$ cat src/rtl/ps2_key_fifo.sv
// PS/2 keyboard front end: frame deserialiser with start/parity/stop checks, E0/F0 prefix decode,
// a DEPTH-entry key FIFO and a two-deep display history of accepted make codes.
module ps2_key_fifo #(
  parameter int DEPTH          = 4,
  parameter int TIMEOUT_CYCLES = 50000,
  parameter int SYNC_STAGES    = 2,
  parameter int KEEP_BREAKS    = 0
) (
  input  logic                       CLK,
  input  logic                       RST_N,
  input  logic                       PS2_CLK,
  input  logic                       PS2_DATA,
  input  logic                       POP,
  output logic [7:0]                 KEY_CODE,
  output logic                       KEY_EXT,
  output logic                       KEY_BRK,
  output logic                       KEY_VALID,
  output logic [$clog2(DEPTH):0]     COUNT,
  output logic [7:0]                 LAST_CODE,
  output logic [7:0]                 PREV_CODE,
  output logic                       OVERFLOW,
  output logic                       FRAME_ERR
);

  localparam int AW = $clog2(DEPTH);
  localparam int CW = AW + 1;
  localparam int TW = $clog2(TIMEOUT_CYCLES + 1);

  typedef enum logic [1:0] {IDLE, DATA, PARITY, STOP} state_t;

  logic [SYNC_STAGES-1:0] clk_sync_q, dat_sync_q;
  logic                   clk_prev_q;
  logic                   ps2_clk_s, ps2_dat_s, fall;

  state_t                 state_q, state_d;
  logic [2:0]             bit_cnt_q, bit_cnt_d;
  logic [7:0]             shift_q, shift_d;
  logic                   par_q, par_d;
  logic [TW-1:0]          tmo_q, tmo_d;
  logic                   err, byte_ok;

  logic                   ext_pend_q, ext_pend_d, brk_pend_q, brk_pend_d;
  logic                   is_prefix, is_make, code_push;

  logic [9:0]             mem_q [DEPTH];
  logic [AW-1:0]          rd_ptr_q, wr_ptr_q;
  logic [CW-1:0]          count_q, count_d;
  logic                   full, pop_eff, wr_en, ovf_set;
  logic                   overflow_q, frame_err_q;
  logic [7:0]             last_q, prev_q;
  logic [9:0]             head;

  // Pins idle high, so the synchronisers reset to 1 to avoid a spurious edge.
  always_ff @(posedge CLK or negedge RST_N) begin
    if (!RST_N) begin
      clk_sync_q <= '1;
      dat_sync_q <= '1;
      clk_prev_q <= 1'b1;
    end else begin
      clk_sync_q <= {clk_sync_q[SYNC_STAGES-2:0], PS2_CLK};
      dat_sync_q <= {dat_sync_q[SYNC_STAGES-2:0], PS2_DATA};
      clk_prev_q <= ps2_clk_s;
    end
  end

  assign ps2_clk_s = clk_sync_q[SYNC_STAGES-1];
  assign ps2_dat_s = dat_sync_q[SYNC_STAGES-1];
  assign fall      = clk_prev_q & ~ps2_clk_s;

  always_comb begin
    state_d   = state_q;
    bit_cnt_d = bit_cnt_q;
    shift_d   = shift_q;
    par_d     = par_q;
    err       = 1'b0;
    byte_ok   = 1'b0;
    tmo_d     = (state_q == IDLE || fall) ? '0 : tmo_q + TW'(1);
    case (state_q)
      IDLE: if (fall) begin
        if (!ps2_dat_s) begin
          state_d   = DATA;
          bit_cnt_d = 3'd0;
        end else begin
          err = 1'b1;
        end
      end
      DATA: if (fall) begin
        shift_d   = {ps2_dat_s, shift_q[7:1]};
        bit_cnt_d = bit_cnt_q + 3'd1;
        if (bit_cnt_q == 3'd7) state_d = PARITY;
      end
      PARITY: if (fall) begin
        par_d   = ps2_dat_s;
        state_d = STOP;
      end
      STOP: if (fall) begin
        if (ps2_dat_s && (^{shift_q, par_q})) byte_ok = 1'b1;
        else                                   err     = 1'b1;
        state_d = IDLE;
      end
      default: state_d = IDLE;
    endcase
    if (state_q != IDLE && !fall && tmo_q == TW'(TIMEOUT_CYCLES - 1)) begin
      state_d = IDLE;
      tmo_d   = '0;
      err     = 1'b1;
    end
  end

  always_comb begin
    is_prefix  = (shift_q == 8'hE0) || (shift_q == 8'hF0);
    is_make    = byte_ok && !is_prefix && !brk_pend_q;
    code_push  = byte_ok && !is_prefix && (!brk_pend_q || (KEEP_BREAKS != 0));
    ext_pend_d = ext_pend_q;
    brk_pend_d = brk_pend_q;
    if (err) begin
      ext_pend_d = 1'b0;
      brk_pend_d = 1'b0;
    end else if (byte_ok) begin
      if (shift_q == 8'hE0)      ext_pend_d = 1'b1;
      else if (shift_q == 8'hF0) brk_pend_d = 1'b1;
      else begin
        ext_pend_d = 1'b0;
        brk_pend_d = 1'b0;
      end
    end
  end

  // A simultaneous pop frees the head slot, so a push into a full FIFO still lands.
  assign full    = (count_q == CW'(DEPTH));
  assign pop_eff = POP && (count_q != '0);
  assign wr_en   = code_push && (!full || pop_eff);
  assign ovf_set = code_push && full && !pop_eff;
  assign count_d = count_q + CW'(wr_en) - CW'(pop_eff);

  always_ff @(posedge CLK or negedge RST_N) begin
    if (!RST_N) begin
      state_q     <= IDLE;
      bit_cnt_q   <= '0;
      shift_q     <= '0;
      par_q       <= 1'b0;
      tmo_q       <= '0;
      ext_pend_q  <= 1'b0;
      brk_pend_q  <= 1'b0;
      rd_ptr_q    <= '0;
      wr_ptr_q    <= '0;
      count_q     <= '0;
      overflow_q  <= 1'b0;
      frame_err_q <= 1'b0;
      last_q      <= '0;
      prev_q      <= '0;
      for (int i = 0; i < DEPTH; i++) mem_q[i] <= '0;
    end else begin
      state_q     <= state_d;
      bit_cnt_q   <= bit_cnt_d;
      shift_q     <= shift_d;
      par_q       <= par_d;
      tmo_q       <= tmo_d;
      ext_pend_q  <= ext_pend_d;
      brk_pend_q  <= brk_pend_d;
      count_q     <= count_d;
      frame_err_q <= err;
      if (wr_en) begin
        mem_q[wr_ptr_q] <= {brk_pend_q, ext_pend_q, shift_q};
        wr_ptr_q        <= wr_ptr_q + AW'(1);
      end
      if (pop_eff) rd_ptr_q <= rd_ptr_q + AW'(1);
      if (ovf_set)      overflow_q <= 1'b1;
      else if (pop_eff) overflow_q <= 1'b0;
      if (is_make) begin
        prev_q <= last_q;
        last_q <= shift_q;
      end
    end
  end

  assign head      = mem_q[rd_ptr_q];
  assign KEY_VALID = (count_q != '0);
  assign KEY_CODE  = KEY_VALID ? head[7:0] : 8'h00;
  assign KEY_EXT   = KEY_VALID & head[8];
  assign KEY_BRK   = KEY_VALID & head[9];
  assign COUNT     = count_q;
  assign LAST_CODE = last_q;
  assign PREV_CODE = prev_q;
  assign OVERFLOW  = overflow_q;
  assign FRAME_ERR = frame_err_q;

endmodule

$ cat config.mk
export PLATFORM = ihp-sg13g2
export DESIGN_NAME = ps2_key_fifo
export DESIGN_NICKNAME = d
export VERILOG_FILES = /design/src/rtl/ps2_key_fifo.sv
export SDC_FILE = /design/constraint.sdc
export NUM_CORES = 1
export LEC_CHECK = 0
export BUFFER_PORTS_ARGS = -buffer_cell sg13g2_buf_1
export CAP_MARGIN = 20
export CORE_MARGIN = 20
export CORE_UTILIZATION = 40
export CTS_CLUSTER_SIZE = 6
export DETAILED_ROUTE_END_ITERATION = 7
export PLACE_DENSITY_LB_ADDON = 0.2
export SLEW_MARGIN = 40
export SYNTH_ARGS = -nofsm -noshare
export SYNTH_HDL_FRONTEND = slang
export SYNTH_SLANG_ARGS = --single-unit
$ cat constraint.sdc
create_clock -name CLK -period 3.8 [get_ports CLK]
set_input_delay 0.19 -clock CLK [delete_from_list [all_inputs] [get_ports CLK]]
set_output_delay 0.19 -clock CLK [all_outputs]
set_load 0.1 [all_outputs]
==> results.txt, run 1 <==
- Metal3 wire len: 5760 µm
- The final critical path takes up a little under three fifths of the cycle.
* Netlist area before placement: 8410 µm²
- The floorplan step defined a die boundary enclosing ~34000 µm².
- Dividing the synthesized area by the synthesized cell count gives roughly 23 µm².
- In this run the core area contains 37 standard-cell rows.
* Synthesis-to-finish area growth: 13.2%
- Setup repair after global routing left no endpoint under its margin.
- Detailed placement ended at an HPWL of between 9000 and 10000 µm.
- The final layout contains routed wiring with a total length of ~13000 µm.
- Number of antenna violations at the first check in global routing: 0
- Wire segments on Metal4 add up to about 120 µm in the final route.
* Routed Antenna Nets: 0
- GRT Util Overall: 5.41%
- Pre-antenna DRT Iters: 5
- Reg-to-reg startpoint: shift_q[6]
- The critical path is of the reg2reg type.
* Clock tree from TritonCTS: built
- IR analysis of the VDD net gives a maximum drop of around 3.3 mV.
* Final hold slack: about 14 ps
- The tightest min-delay check is of the in2reg type.
- Leakage power total: 727 nW
- For the worst flop-to-flop path, the logic depth is 9.
- Master cell of the clock root buffer: sg13g2_buf_8
- Worst clock skew: 16.4 ps
- Synthesis handed over a netlist of between 300 and 400 instances.
* Fmax: 0.473 GHz
- In this run, post-CTS repair resized a total of 0 instances.
* Clock net sink count: roughly 100
- Across the run, the number of max-cap violations was 0.
- The number of hold violations in the final report was 0.
- The worst setup path is launched from a register.
- Maximum number of pins on one net before global-route repair: 17
- For the pin with the worst max-slew slack, the measured transition is 436 ps.
- At the worst endpoint, the arrival time is roughly 2300 ps.
- In the final routing, the length of wire on Metal2 measures slightly below 7000 µm.
* YS warnings: 1
* Number of CTS-inserted buffers: 17
- The worst register-to-register path has a setup slack of 1690 ps.
- The longest clock path from root to sink contains 2 buffers.
* Vias after detailed routing: approximately 2800
* Share of Yosys cell area claimed by the top area cell type: between 50% and 60%
- The largest total area in the synthesized netlist belongs to sg13g2_dfrbpq_1.
- Number of buffers inserted by port buffering: 36
* Final setup fails: 0
* Number of remaining DRC errors: 0
- Power per standard cell area: 311 nW/µm²
* Violations in the final reports: max-fanout violations
* R2r endpoint: mem_q[12]
* Via-to-Cell Ratio: 6.26
- The core region is 20200 µm².
- The number of nets handed over by synthesis was ~380.
* Wire length of the first global-routing pass: between 20000 and 25000 µm
* CTS H-tree depth: 4
- In this run, synthesis produced a sequential element count of slightly above 100.
- Cells with a size suffix above 1 make up between 4 and 5% of the layout.
- Initial core utilization: between 40% and 50%
- For this run, the share of the core covered by cells in the final layout is between 40 and 50%.
- At the end of the flow, the number of nets in the layout was about 450.
- For this block, the initial DRC count from the detailed router was 130.
* Number of tapcells: 0
* Remaining global-route overflow: 0
- Netlist cell types: 31
- After detailed routing, the average wire length per cell comes to 28.6 µm.
- Result of the run: finished, violations left
* Via count of the first global-routing pass: 3177
- The worst pin sits at a relative slew slack of approximately 83%.
- Capture endpoint of the worst hold path: dat_sync_q[0]
- Sorting the synthesized cells by area gives the leading types as sg13g2_dfrbpq_1 59%, sg13g2_mux2_1 13%, sg13g2_mux4_1 4.5%.
* Hold wc startpoint: PS2_DATA
- The worst hold path passes through 2 cells.
* Count of inserted antenna diode cells: 0
- The final max-slew violation count was 0.
- The clock reaches the later pin of the worst-skew pair after about 300 ps.
- Along the worst path, the maximum fanout reaches 8.
- Routability congestion estimate: between 0.4 and 0.5
- Boundary pin count: 37
* Pins over their fanout limit: 1
* Clock input transition at the sequential cells of the worst setup and hold paths: roughly 30 ps
- Measured along the x axis, the die boundary spans 185 µm.
- Measured along the y axis, the die boundary spans 185 µm.
- Final critical delay including setup and external delays: 2110 ps
- Adding up every negative setup slack in the final design gives 0 ps.
- Summing the sequential cell areas from Yosys gives between 50% and 60% of the chip area.
- At the worst endpoint, the required time is slightly below 4000 ps.
* Kind of end point of the critical path: register
layout by cell type (no fill, tap or decap), types with 2 or more instances in the layout:
cell type | Yosys | routed
sg13g2_mux4_1 | 10 | 10
sg13g2_nand4_1 | 6 | 6
sg13g2_nand3_1 | 4 | 4
sg13g2_xnor2_1 | 20 | 20
sg13g2_or2_1 | 4 | 4
sg13g2_xor2_1 | 8 | 8
sg13g2_nor4_1 | 2 | 2
sg13g2_buf_16 | 0 | 16
sg13g2_o21ai_1 | 17 | 17
sg13g2_nor3_1 | 6 | 6
sg13g2_inv_1 | 13 | 23
sg13g2_nor2b_1 | 4 | 4
sg13g2_mux2_1 | 62 | 62
sg13g2_a21oi_1 | 4 | 4
sg13g2_nor2_1 | 29 | 29
sg13g2_a22oi_1 | 3 | 3
sg13g2_dfrbpq_1 | 102 | 102
sg13g2_nor3_2 | 2 | 2
sg13g2_nand3b_1 | 2 | 2
sg13g2_and4_1 | 4 | 4
sg13g2_nand2_1 | 19 | 19
sg13g2_buf_1 | 11 | 73
sg13g2_nand2b_1 | 3 | 3
sg13g2_and2_1 | 18 | 18
kinds of logic (layout without fill, tap and decap cells):
kind of cell / count (synthesis) / in the layout / share of synthesized area [%]
flip-flops: 102 / 102 / 59.4
buffers and inverters: 36 / 114 / 3.69
AO/OA/AOI/OAI: 26 / 26 / 2.98
multiplexers: 72 / 72 / 17.9
XOR/XNOR: 28 / 28 / 4.83
AND/OR/NAND/NOR: 106 / 106 / 11.2
stage by stage:
step / power, mW / std cells / area [µm²] / setup slack [ps]
after floorplan: 1.95 / 370 / 8410 / 1930
after global placement: 2.02 / 420 / 8700 / 1750
after detailed placement: 2.02 / 420 / 8700 / 1670
after CTS: 2.99 / 448 / 9520 / 1650
after global routing: 3.06 / 448 / 9520 / 1510
final: 2.96 / 448 / 9520 / 1690
final cells by class:
type                            count  area [µm²]
Clock inverter                     10        54.4
Timing Repair Buffer               74         546
Fill cell                        1128       10700
Clock buffer                       17         749
Inverter                           13        70.8
Multi-Input combinational cell    232        3100
Sequential cell                   102        5000
repair_timing:
item                                   CTS  global route
endpoints found under the hold margin    1             0
setup endpoints to repair                0             0
hold buffers                             1             0
setup buffers                            0             0
registers in the layout (all words and copies together), names as in the netlist:
signal,count
mem_q,40
tmo_q,16
LAST_CODE,8
PREV_CODE,8
shift_q,8
COUNT,3
bit_cnt_q,3
clk_sync_q,2
dat_sync_q,2
rd_ptr_q,2
state_q,2
wr_ptr_q,2
FRAME_ERR,1
OVERFLOW,1
brk_pend_q,1
clk_prev_q,1
ext_pend_q,1
par_q,1
how the worst max path moves through the flow:
stage	from	to	slack, ps	depth (start not counted)
after floorplan	COUNT[1]	KEY_CODE[0]	1930	4
after global placement	shift_q[4]	mem_q[16]	1750	9
after detailed placement	shift_q[4]	mem_q[16]	1670	9
after CTS	shift_q[3]	mem_q[16]	1650	9
final	shift_q[6]	mem_q[12]	1690	9
after global routing	clk_sync_q[1]	mem_q[12]	1510	9
routing by layer:
| layer | up-vias | track usage (%) | share of wire (%) |
|---|---|---|---|
| Metal3 | 22 | 8.68 | 45 |
| Metal1 | 1516 | - | - |
| Metal2 | 1265 | 13.5 | 54 |
| Metal4 | 0 | 0 | 0.90 |
| Metal5 | - | 0 | 0 |
cells in the mapped netlist:
cell type and n:
sg13g2_a21o_1 1, sg13g2_a21oi_1 4, sg13g2_a221oi_1 1, sg13g2_a22oi_1 3, sg13g2_and2_1 18, sg13g2_and3_1 1
sg13g2_and4_1 4, sg13g2_buf_1 11, sg13g2_buf_2 6, sg13g2_buf_4 4, sg13g2_buf_8 2, sg13g2_dfrbpq_1 102
sg13g2_inv_1 13, sg13g2_mux2_1 62, sg13g2_mux4_1 10, sg13g2_nand2_1 19, sg13g2_nand2b_1 3, sg13g2_nand3_1 4
sg13g2_nand3b_1 2, sg13g2_nand4_1 6, sg13g2_nor2_1 29, sg13g2_nor2_2 1, sg13g2_nor2b_1 4, sg13g2_nor3_1 6
sg13g2_nor3_2 2, sg13g2_nor4_1 2, sg13g2_o21ai_1 17, sg13g2_or2_1 4, sg13g2_or3_1 1, sg13g2_xnor2_1 20
sg13g2_xor2_1 8
power breakdown:
part	internal [mW]	switching (mW)
registers	1.55	0.0513
clock network	0.638	0.319
logic	0.215	0.191
total	2.40	0.561
critical path: stages (launching register included):
cell and delay (ps):
sg13g2_dfrbpq_1 200, sg13g2_buf_1 170, sg13g2_xnor2_1 140, sg13g2_xnor2_1 160
sg13g2_mux2_1 270, sg13g2_buf_1 190, sg13g2_nor2_2 130, sg13g2_nand3_1 330
sg13g2_buf_1 240, sg13g2_mux2_1 160
Power figures use the tool's default switching activity.
==> run 2: changes to the inputs <==
- clock period: 3.8 -> 2.2 ns (I/O delays scaled with it)
==> run 2 against run 1 <==
The run still ends with max-fanout violations unresolved; hold slack better by 47 ps; clock power up 71%; combinational power up 72%; clock skew down 12 ps.
==> results.txt, run 2 (same netlist as run 1, synthesis figures left out) <==
* Post-CTS Setup Bufs: 0 (unchanged)
- Multi-input gate area in the final layout: 3100 µm² (unchanged)
- The first-iteration detailed-routing DRC count is 121 (-6.9%).
- Worst Path Required: 2370 ps (-1610 ps)
- The number of H-tree levels came to 4 (unchanged).
- Peak fanout along the critical path: 8 (unchanged)
- Worst Setup Path Type: reg2reg
- The final max-slew violation count is 0 (unchanged).
- Sequential standard cell area: 5000 µm² (unchanged)
* Placed wire-length estimate: 9360 µm (-0.85%)
* Clock tree from TritonCTS: built
- Result of the run: finished, violations left
- RSZ-0062 raised after global routing: false
- Pre-antenna DRT Iters: 4 (-1)
* Worst Setup Start Kind: register
* Via count of the first global-routing pass: 3109 (-2.1%)
- Fmax: 0.541 GHz (+14%)
- Maximum number of pins on one net before global-route repair: 17 (unchanged)
- Net switching share of the total power: 18.9% (-0.078 points)
* Internal reg-to-reg setup slack: 350 ps (-1340 ps)
* Worst clock skew: 4.62 ps (-11.8 ps)
- The final-report setup violation count is 0 (unchanged).
- Power per standard cell area: 535 nW/µm² (+72%)
- The global-route usage over all layers is 5.20% (-0.21 points).
* Number of nets in the layout: 445 (unchanged)
* Final critical delay including setup and external delays: 1850 ps (-265 ps)
- Post_cts resized: 0 (unchanged)
- Pins over their fanout limit: 1 (unchanged)
- Hold buffers post-CTS: 2 (+1)
- The width of the die is 185 µm (unchanged).
- Via-to-Cell Ratio: 6.29 (+0.54%)
- The number of DRC violations after detailed routing was 0 (unchanged).
- Worst max-slew margin expressed relative to the limit: 82.7% (about the same)
- Fraction of power consumed by sequential logic: 54.2% (+0.2 points)
- Clock input transition at the sequential cells of the worst setup and hold paths: 30 ps (about the same)
- Synthesis-to-finish area growth: 13.5%
- Area of the die: 34200 µm² (unchanged)
* Boundary pin count: 37 (unchanged)
* Remaining global-route overflow: 0 (unchanged)
- Routability congestion estimate: 0.467 (-0.32%)
* Reg with most FFs: mem_q
- The filler cell count in the final layout is 1118 (-0.89%).
* Number of rows created at floorplan: 37 (unchanged)
- The net switching power figure came to 965 µW (+72%).
* Wire length of the first global-routing pass: 20400 µm (-2.5%)
* Post-placement cell area: 8710 µm² (+0.15%)
- The worst-skew pair later-pin latency was 290 ps (about the same).
- STA classifies the critical path endpoint as a register.
* Final instance area: 9550 µm² (+0.30%)
- Number of flip-flops under the largest register name: 40 (unchanged)
- The initial cell density of the core was 41.6% (unchanged).
- The remaining number of nets flagged by the antenna check after routing came to 0 (unchanged).
- The number of hold violations in the final report is 0 (unchanged).
- The number of sinks driven by the clock tree was 102 (unchanged).
* Most common cell after layout, fill and taps aside: sg13g2_dfrbpq_1
* Logic pwr share: 13.7% (about the same)
- In the final layout, the registers with the most flip-flops are mem_q: 40 flops, tmo_q: 16 flops.
* Clock share of power: 32.2% (about the same)
- Metal4 routed wirelength: 91 µm (-21%)
- The number of buffer cells added on primary ports came to 36 (unchanged).
- The final routed wire length divided by cell count was 28.0 µm (-1.9%).
- The aggregate routed wire length came to 12600 µm (-1.9%).
* Final hold slack: 61.3 ps (+47.2 ps)
* Worst voltage drop across the vdd grid: 7.10 mV (+120%)
- Transition time of the tightest slew-check pin: 435 ps (-1.14 ps)
- Fraction of final layout cells sized beyond drive strength 1: 6.25% (+1.8 points)
- The leakage power summed over all cells was 727 nW (about the same).
- Top library cells by usage in the layout, fill and taps aside: 102 x sg13g2_dfrbpq_1, 64 x sg13g2_buf_1, 62 x sg13g2_mux2_1
* Number of antenna violations at the first check in global routing: 0 (unchanged)
- The count of vias placed by the detailed router was 2818 (+0.54%).
- The tapcell count was 0 (unchanged).
- Master cell of the clock root buffer: sg13g2_buf_8
- The tightest min-delay check is of the in2reg type.
- Wire length on Metal2: 6870 µm (-0.91%)
* Reported max-cap violation count: 0 (unchanged)
- Longest Clk Path Bufs: 2 (unchanged)
- The die boundary height came to 185 µm (unchanged).
- Internal power summed over all cells: 4.15 mW (+73%)
* Number of CTS-inserted buffers: 17 (unchanged)
- The checks that failed: max-fanout violations.
- Accumulated negative setup slack: 0 ps (unchanged)
* Count of inserted antenna diode cells: 0 (unchanged)
- Worst Path Arrival: 2020 ps (-280 ps)
- Final worst path period share: 84.1% (+28 points)
* Metal3 wire len: 5600 µm (-2.7%)
- The placeable core region is 20200 µm² (unchanged).
- The total power was 5.11 mW (+73%).
-- run 2: changes by cell type in the layout (fill, tap and decap cells not counted) --
cell | previous run | this run
sg13g2_buf_1 | 73 | 64
sg13g2_buf_2 | 0 | 7
sg13g2_buf_4 | 0 | 1
sg13g2_dlygate4sd3_1 | 1 | 2
-- run 2: worst max-delay path, stage by stage (launching register included) --
cell	delay, ps
sg13g2_dfrbpq_1	240
sg13g2_buf_1	170
sg13g2_xor2_1	170
sg13g2_nand4_1	120
sg13g2_mux2_1	250
sg13g2_nand2b_1	180
sg13g2_nor3_2	180
sg13g2_buf_1	230
sg13g2_mux2_1	200
-- run 2: power groups by stage --
stage                     sequential [mW]  combinational [mW]  clock (mW)
final                                2.77               0.698        1.64
after floorplan                      2.76               0.602           0
after global routing                 2.78               0.749        1.74
after detailed placement             2.79               0.702           0
after CTS                            2.77               0.710        1.68
after global placement               2.79               0.697           0
-- run 2: final cells by class --
class,instances,area share (%)
repair buffers,74,6.02
inverters,13,0.741
flip-flops and latches,102,52.3
multi-input cells,232,32.5
clock inverters,10,0.570
clock buffers,17,7.85
-- run 2: per-layer routing --
layer / vias up / track usage (%) / share of wire, %
Metal5: - / 0 / 0
Metal4: 0 / 0 / 0.72
Metal3: 11 / 8.29 / 45
Metal2: 1293 / 13.0 / 55
Metal1: 1514 / - / -
-- run 2: worst paths after layout --
kind                          startpoint       endpoint  depth (start not counted)
setup / recovery              shift_q[3]      mem_q[35]                          8
hold / removal                       POP    rd_ptr_q[0]                          3
setup reg to reg              shift_q[3]      mem_q[35]                          8
hold reg to reg            clk_sync_q[0]  clk_sync_q[1]                          0
max in group asynchronous          RST_N      mem_q[28]                          4
min in group asynchronous          RST_N      mem_q[39]                          1
-- run 2: metrics by stage --
| step | setup WS (ps) | utilization (%) | instances |
|---|---|---|---|
| 4_1_cts | 348 | 47.3 | 448 |
| 3_3_place_gp | 394 | 43.1 | 419 |
| 5_1_grt | 192 | 47.3 | 448 |
| 3_5_place_dp | 340 | 43.1 | 419 |
| 6_report | 350 | 47.3 | 448 |
| 2_1_floorplan | 409 | - | 370 |
==> run 3: changes to the inputs <==
- clock period: 2.2 -> 1.8 ns (I/O delays scaled with it)
==> run 3 against run 2 <==
The flow still finishes with violations (max-fanout violations); clock skew is 0.95 ps higher; hold slack worse by 34 ps; cell count is 2.7% higher; die area stayed put; critical path depth stayed put; combinational power is 28% higher.
==> results.txt, run 3 (same netlist as run 1, synthesis figures left out) <==
- Routed Antenna Nets: 0 (unchanged)
- Worst Path Required: 1980 ps (-390 ps)
- Top library cells by usage in the layout, fill and taps aside: 102 x sg13g2_dfrbpq_1, 78 x sg13g2_buf_1, 61 x sg13g2_mux2_1
- The Metal4 global-route usage was 0% (unchanged).
- Reg with most FFs: mem_q
- Number of tapcells: 0 (unchanged)
- Kind of end point of the critical path: register
* Longest Clk Path Bufs: 2 (unchanged)
- The leakage power summed over all cells came to 719 nW (-1.1%).
* Master cell of the clock root buffer: sg13g2_buf_8
* Reported max-cap violation count: 0 (unchanged)
- The floorplan row count is 37 (unchanged).
- Final setup fails: 0 (unchanged)
* Worst path max stage delay: 220 ps (-30 ps)
* Placed Cells: 431 (+2.9%)
* Top Family by Delay on Critical Path: multiplexers
* Worst Setup Path Type: reg2reg
- The share of final-layout standard cells stronger than drive strength 1 came to 5.87% (-0.38 points).
- The core utilization of the finished layout is 47.7% (+0.47 points).
- The number of placed I/O pins came to 37 (unchanged).
- Post-CTS Setup Bufs: 0 (unchanged)
- Final worst path period share: 91.2% (+7.1 points)
* Worst setup slack before clock tree synthesis: 87.8 ps (-252 ps)
- Violations in the final reports: max-fanout violations
- The number of antenna violations at the first check in global routing is 0 (unchanged).
* Type of the worst min-delay path: in2reg
- The arrival time reported for the critical path endpoint came to 1820 ps (-200 ps).
- The transition time at the pin with the least slew margin was 428 ps (-6.55 ps).
- The number of H-tree levels is 4 (unchanged).
- The final routed wire length divided by cell count was 27.8 µm (-0.73%).
- Worst voltage drop across the vdd grid: 4.37 mV (-39%)
- Pins over their fanout limit: 1 (unchanged)
- The number of flip-flops under the largest register name came to 40 (unchanged).
- The number of hold violations in the final report came to 0 (unchanged).
* Clock net sink count: 102 (unchanged)
- The highest achievable clock rate came to 0.609 GHz (+13%).
- Remaining global-route overflow: 0 (unchanged)
* Metal2 demand-to-capacity share in global routing: 13.2% (+0.19 points)
- The diode insertion count for antenna repair came to 0 (unchanged).
- The maximum clock skew at final layout is 5.56 ps (+0.948 ps).
- Worst max-slew margin expressed relative to the limit: 82.9% (+0.26 points)
- The initial cell density of the core came to 41.6% (unchanged).
* Final instance area: 9650 µm² (+0.99%)
- The total die area came to 34200 µm² (unchanged).
- The count of vias placed by the detailed router is 2875 (+2.0%).
* Critical path buffers and inverters: 1 (-1)
- The critical-path maximum fanout came to 6 (-2).
- Number of remaining DRC errors: 0 (unchanged)
* Most common cell after layout, fill and taps aside: sg13g2_dfrbpq_1
- The number of buffers created by CTS was 17 (unchanged).
- Chain of cells forming the critical path: xnor2_1, xor2_1, nand4_1, mux2_2, nor2_2, and3_1, buf_1, mux2_1
* Worst path slowest cell: sg13g2_dfrbpq_1
- The aggregate routed wire length is 12800 µm (+1.9%).
- The number of global-route vias before repair is 3073 (-1.2%).
* Most crowded layer after global routing: Metal2
- DRT iter0 DRCs: 104 (-14%)
- The total power was 6.29 mW (+23%).
- Final hold slack: 27.5 ps (-33.8 ps)
* Worst-case setup margin in the final layout: 159 ps (-191 ps)
- The clock slew at the register clock pins of the worst setup and hold paths was 30 ps (about the same).
- STA classifies the critical path startpoint as a register.
- In the final layout, the registers with the most flip-flops are mem_q: 40 flops, tmo_q: 16 flops.
- Number of nets in the layout: 457 (+2.7%)
- Final critical delay including setup and external delays: 1640 ps (-209 ps)
- Post-placement cell area: 8800 µm² (+0.98%)
* Wire length of the first global-routing pass: 20100 µm (-1.6%)
- The worst-skew pair later-pin latency is 300 ps (about the same).
- Max-slew violations: 0 (unchanged)
* Placed wire-length estimate: 9480 µm (+1.3%)
- Die Span Y: 185 µm (unchanged)
- The global-route usage over all layers came to 5.26% (+0.058 points).
- The total negative setup slack was 0 ps (unchanged).
* Routability congestion estimate: 0.470 (+0.47%)
- The placeable core region came to 20200 µm² (unchanged).
- Setup repair after global routing left no endpoint under its margin.
* Maximum number of pins on one net before global-route repair: 17 (unchanged)
- Power per standard cell area: 652 nW/µm² (+22%)
- TritonCTS built the clock tree.
- Pre-antenna DRT Iters: 4 (unchanged)
- Final Instance Count excl. Fillers: 460 (+2.7%)
- The width of the die was 185 µm (unchanged).
- Via-to-Cell Ratio: 6.25 (-0.64%)
- The Metal3 capacity usage during global routing is 8.35% (+0.061 points).
- Result of the run: finished, violations left
- The number of buffer cells added on primary ports is 36 (unchanged).
- Compared with the post-synthesis result, the final layout area differs by 14.7%.
==> run 3: cell types whose count changed in the layout (fill, tap and decap cells not counted), sizes merged <==
cell,delta
buf,+12
==> run 3: worst register-to-register path, stage by stage, from the launching register on <==
cell,delay [ps]
sg13g2_dfrbpq_1,220
sg13g2_xnor2_1,150
sg13g2_xor2_1,180
sg13g2_nand4_1,140
sg13g2_mux2_2,210
sg13g2_nor2_2,100
sg13g2_and3_1,150
sg13g2_buf_1,170
sg13g2_mux2_1,200
==> run 3: power breakdown <==
group          switching, mW  total [mW]  internal, mW
Sequential             0.125        3.39          3.27
Clock                  0.659        2.01          1.35
Combinational          0.419       0.891         0.471
==> run 3: area by class of cell <==
class | count | area, µm²
Sequential cell | 102 | 5000
Multi-Input combinational cell | 232 | 3110
Clock inverter | 10 | 54.4
Fill cell | 1135 | 10600
Inverter | 13 | 70.8
Timing Repair Buffer | 86 | 668
Clock buffer | 17 | 749
==> run 3: final timing paths <==
| check | startpoint | end | slack, ps | depth (start not counted) |
|---|---|---|---|---|
| max reg2reg | shift_q[2] | mem_q[3] | 160 | 8 |
| min | POP | rd_ptr_q[1] | 30 | 3 |
| max | shift_q[2] | mem_q[3] | 160 | 8 |
| max in group asynchronous | RST_N | tmo_q[1] | 1160 | 3 |
| min in group asynchronous | RST_N | mem_q[37] | 130 | 1 |
| min reg2reg | dat_sync_q[0] | dat_sync_q[1] | 200 | 0 |
==> run 3: repair_timing <==
| action | 4_1_cts | 5_1_grt |
|---|---|---|
| endpoints found under the hold margin | 2 | 0 |
| hold buffers | 2 | 0 |
| resized for setup | 0 | 5 |
| endpoints found under the setup margin | 0 | 22 |
==> run 3: metal layers <==
metal   routed length (µm)  share of wire (%)
Metal5                   0                  0
Metal4                  67               0.52
Metal3                5820                 45
Metal2                6920                 54
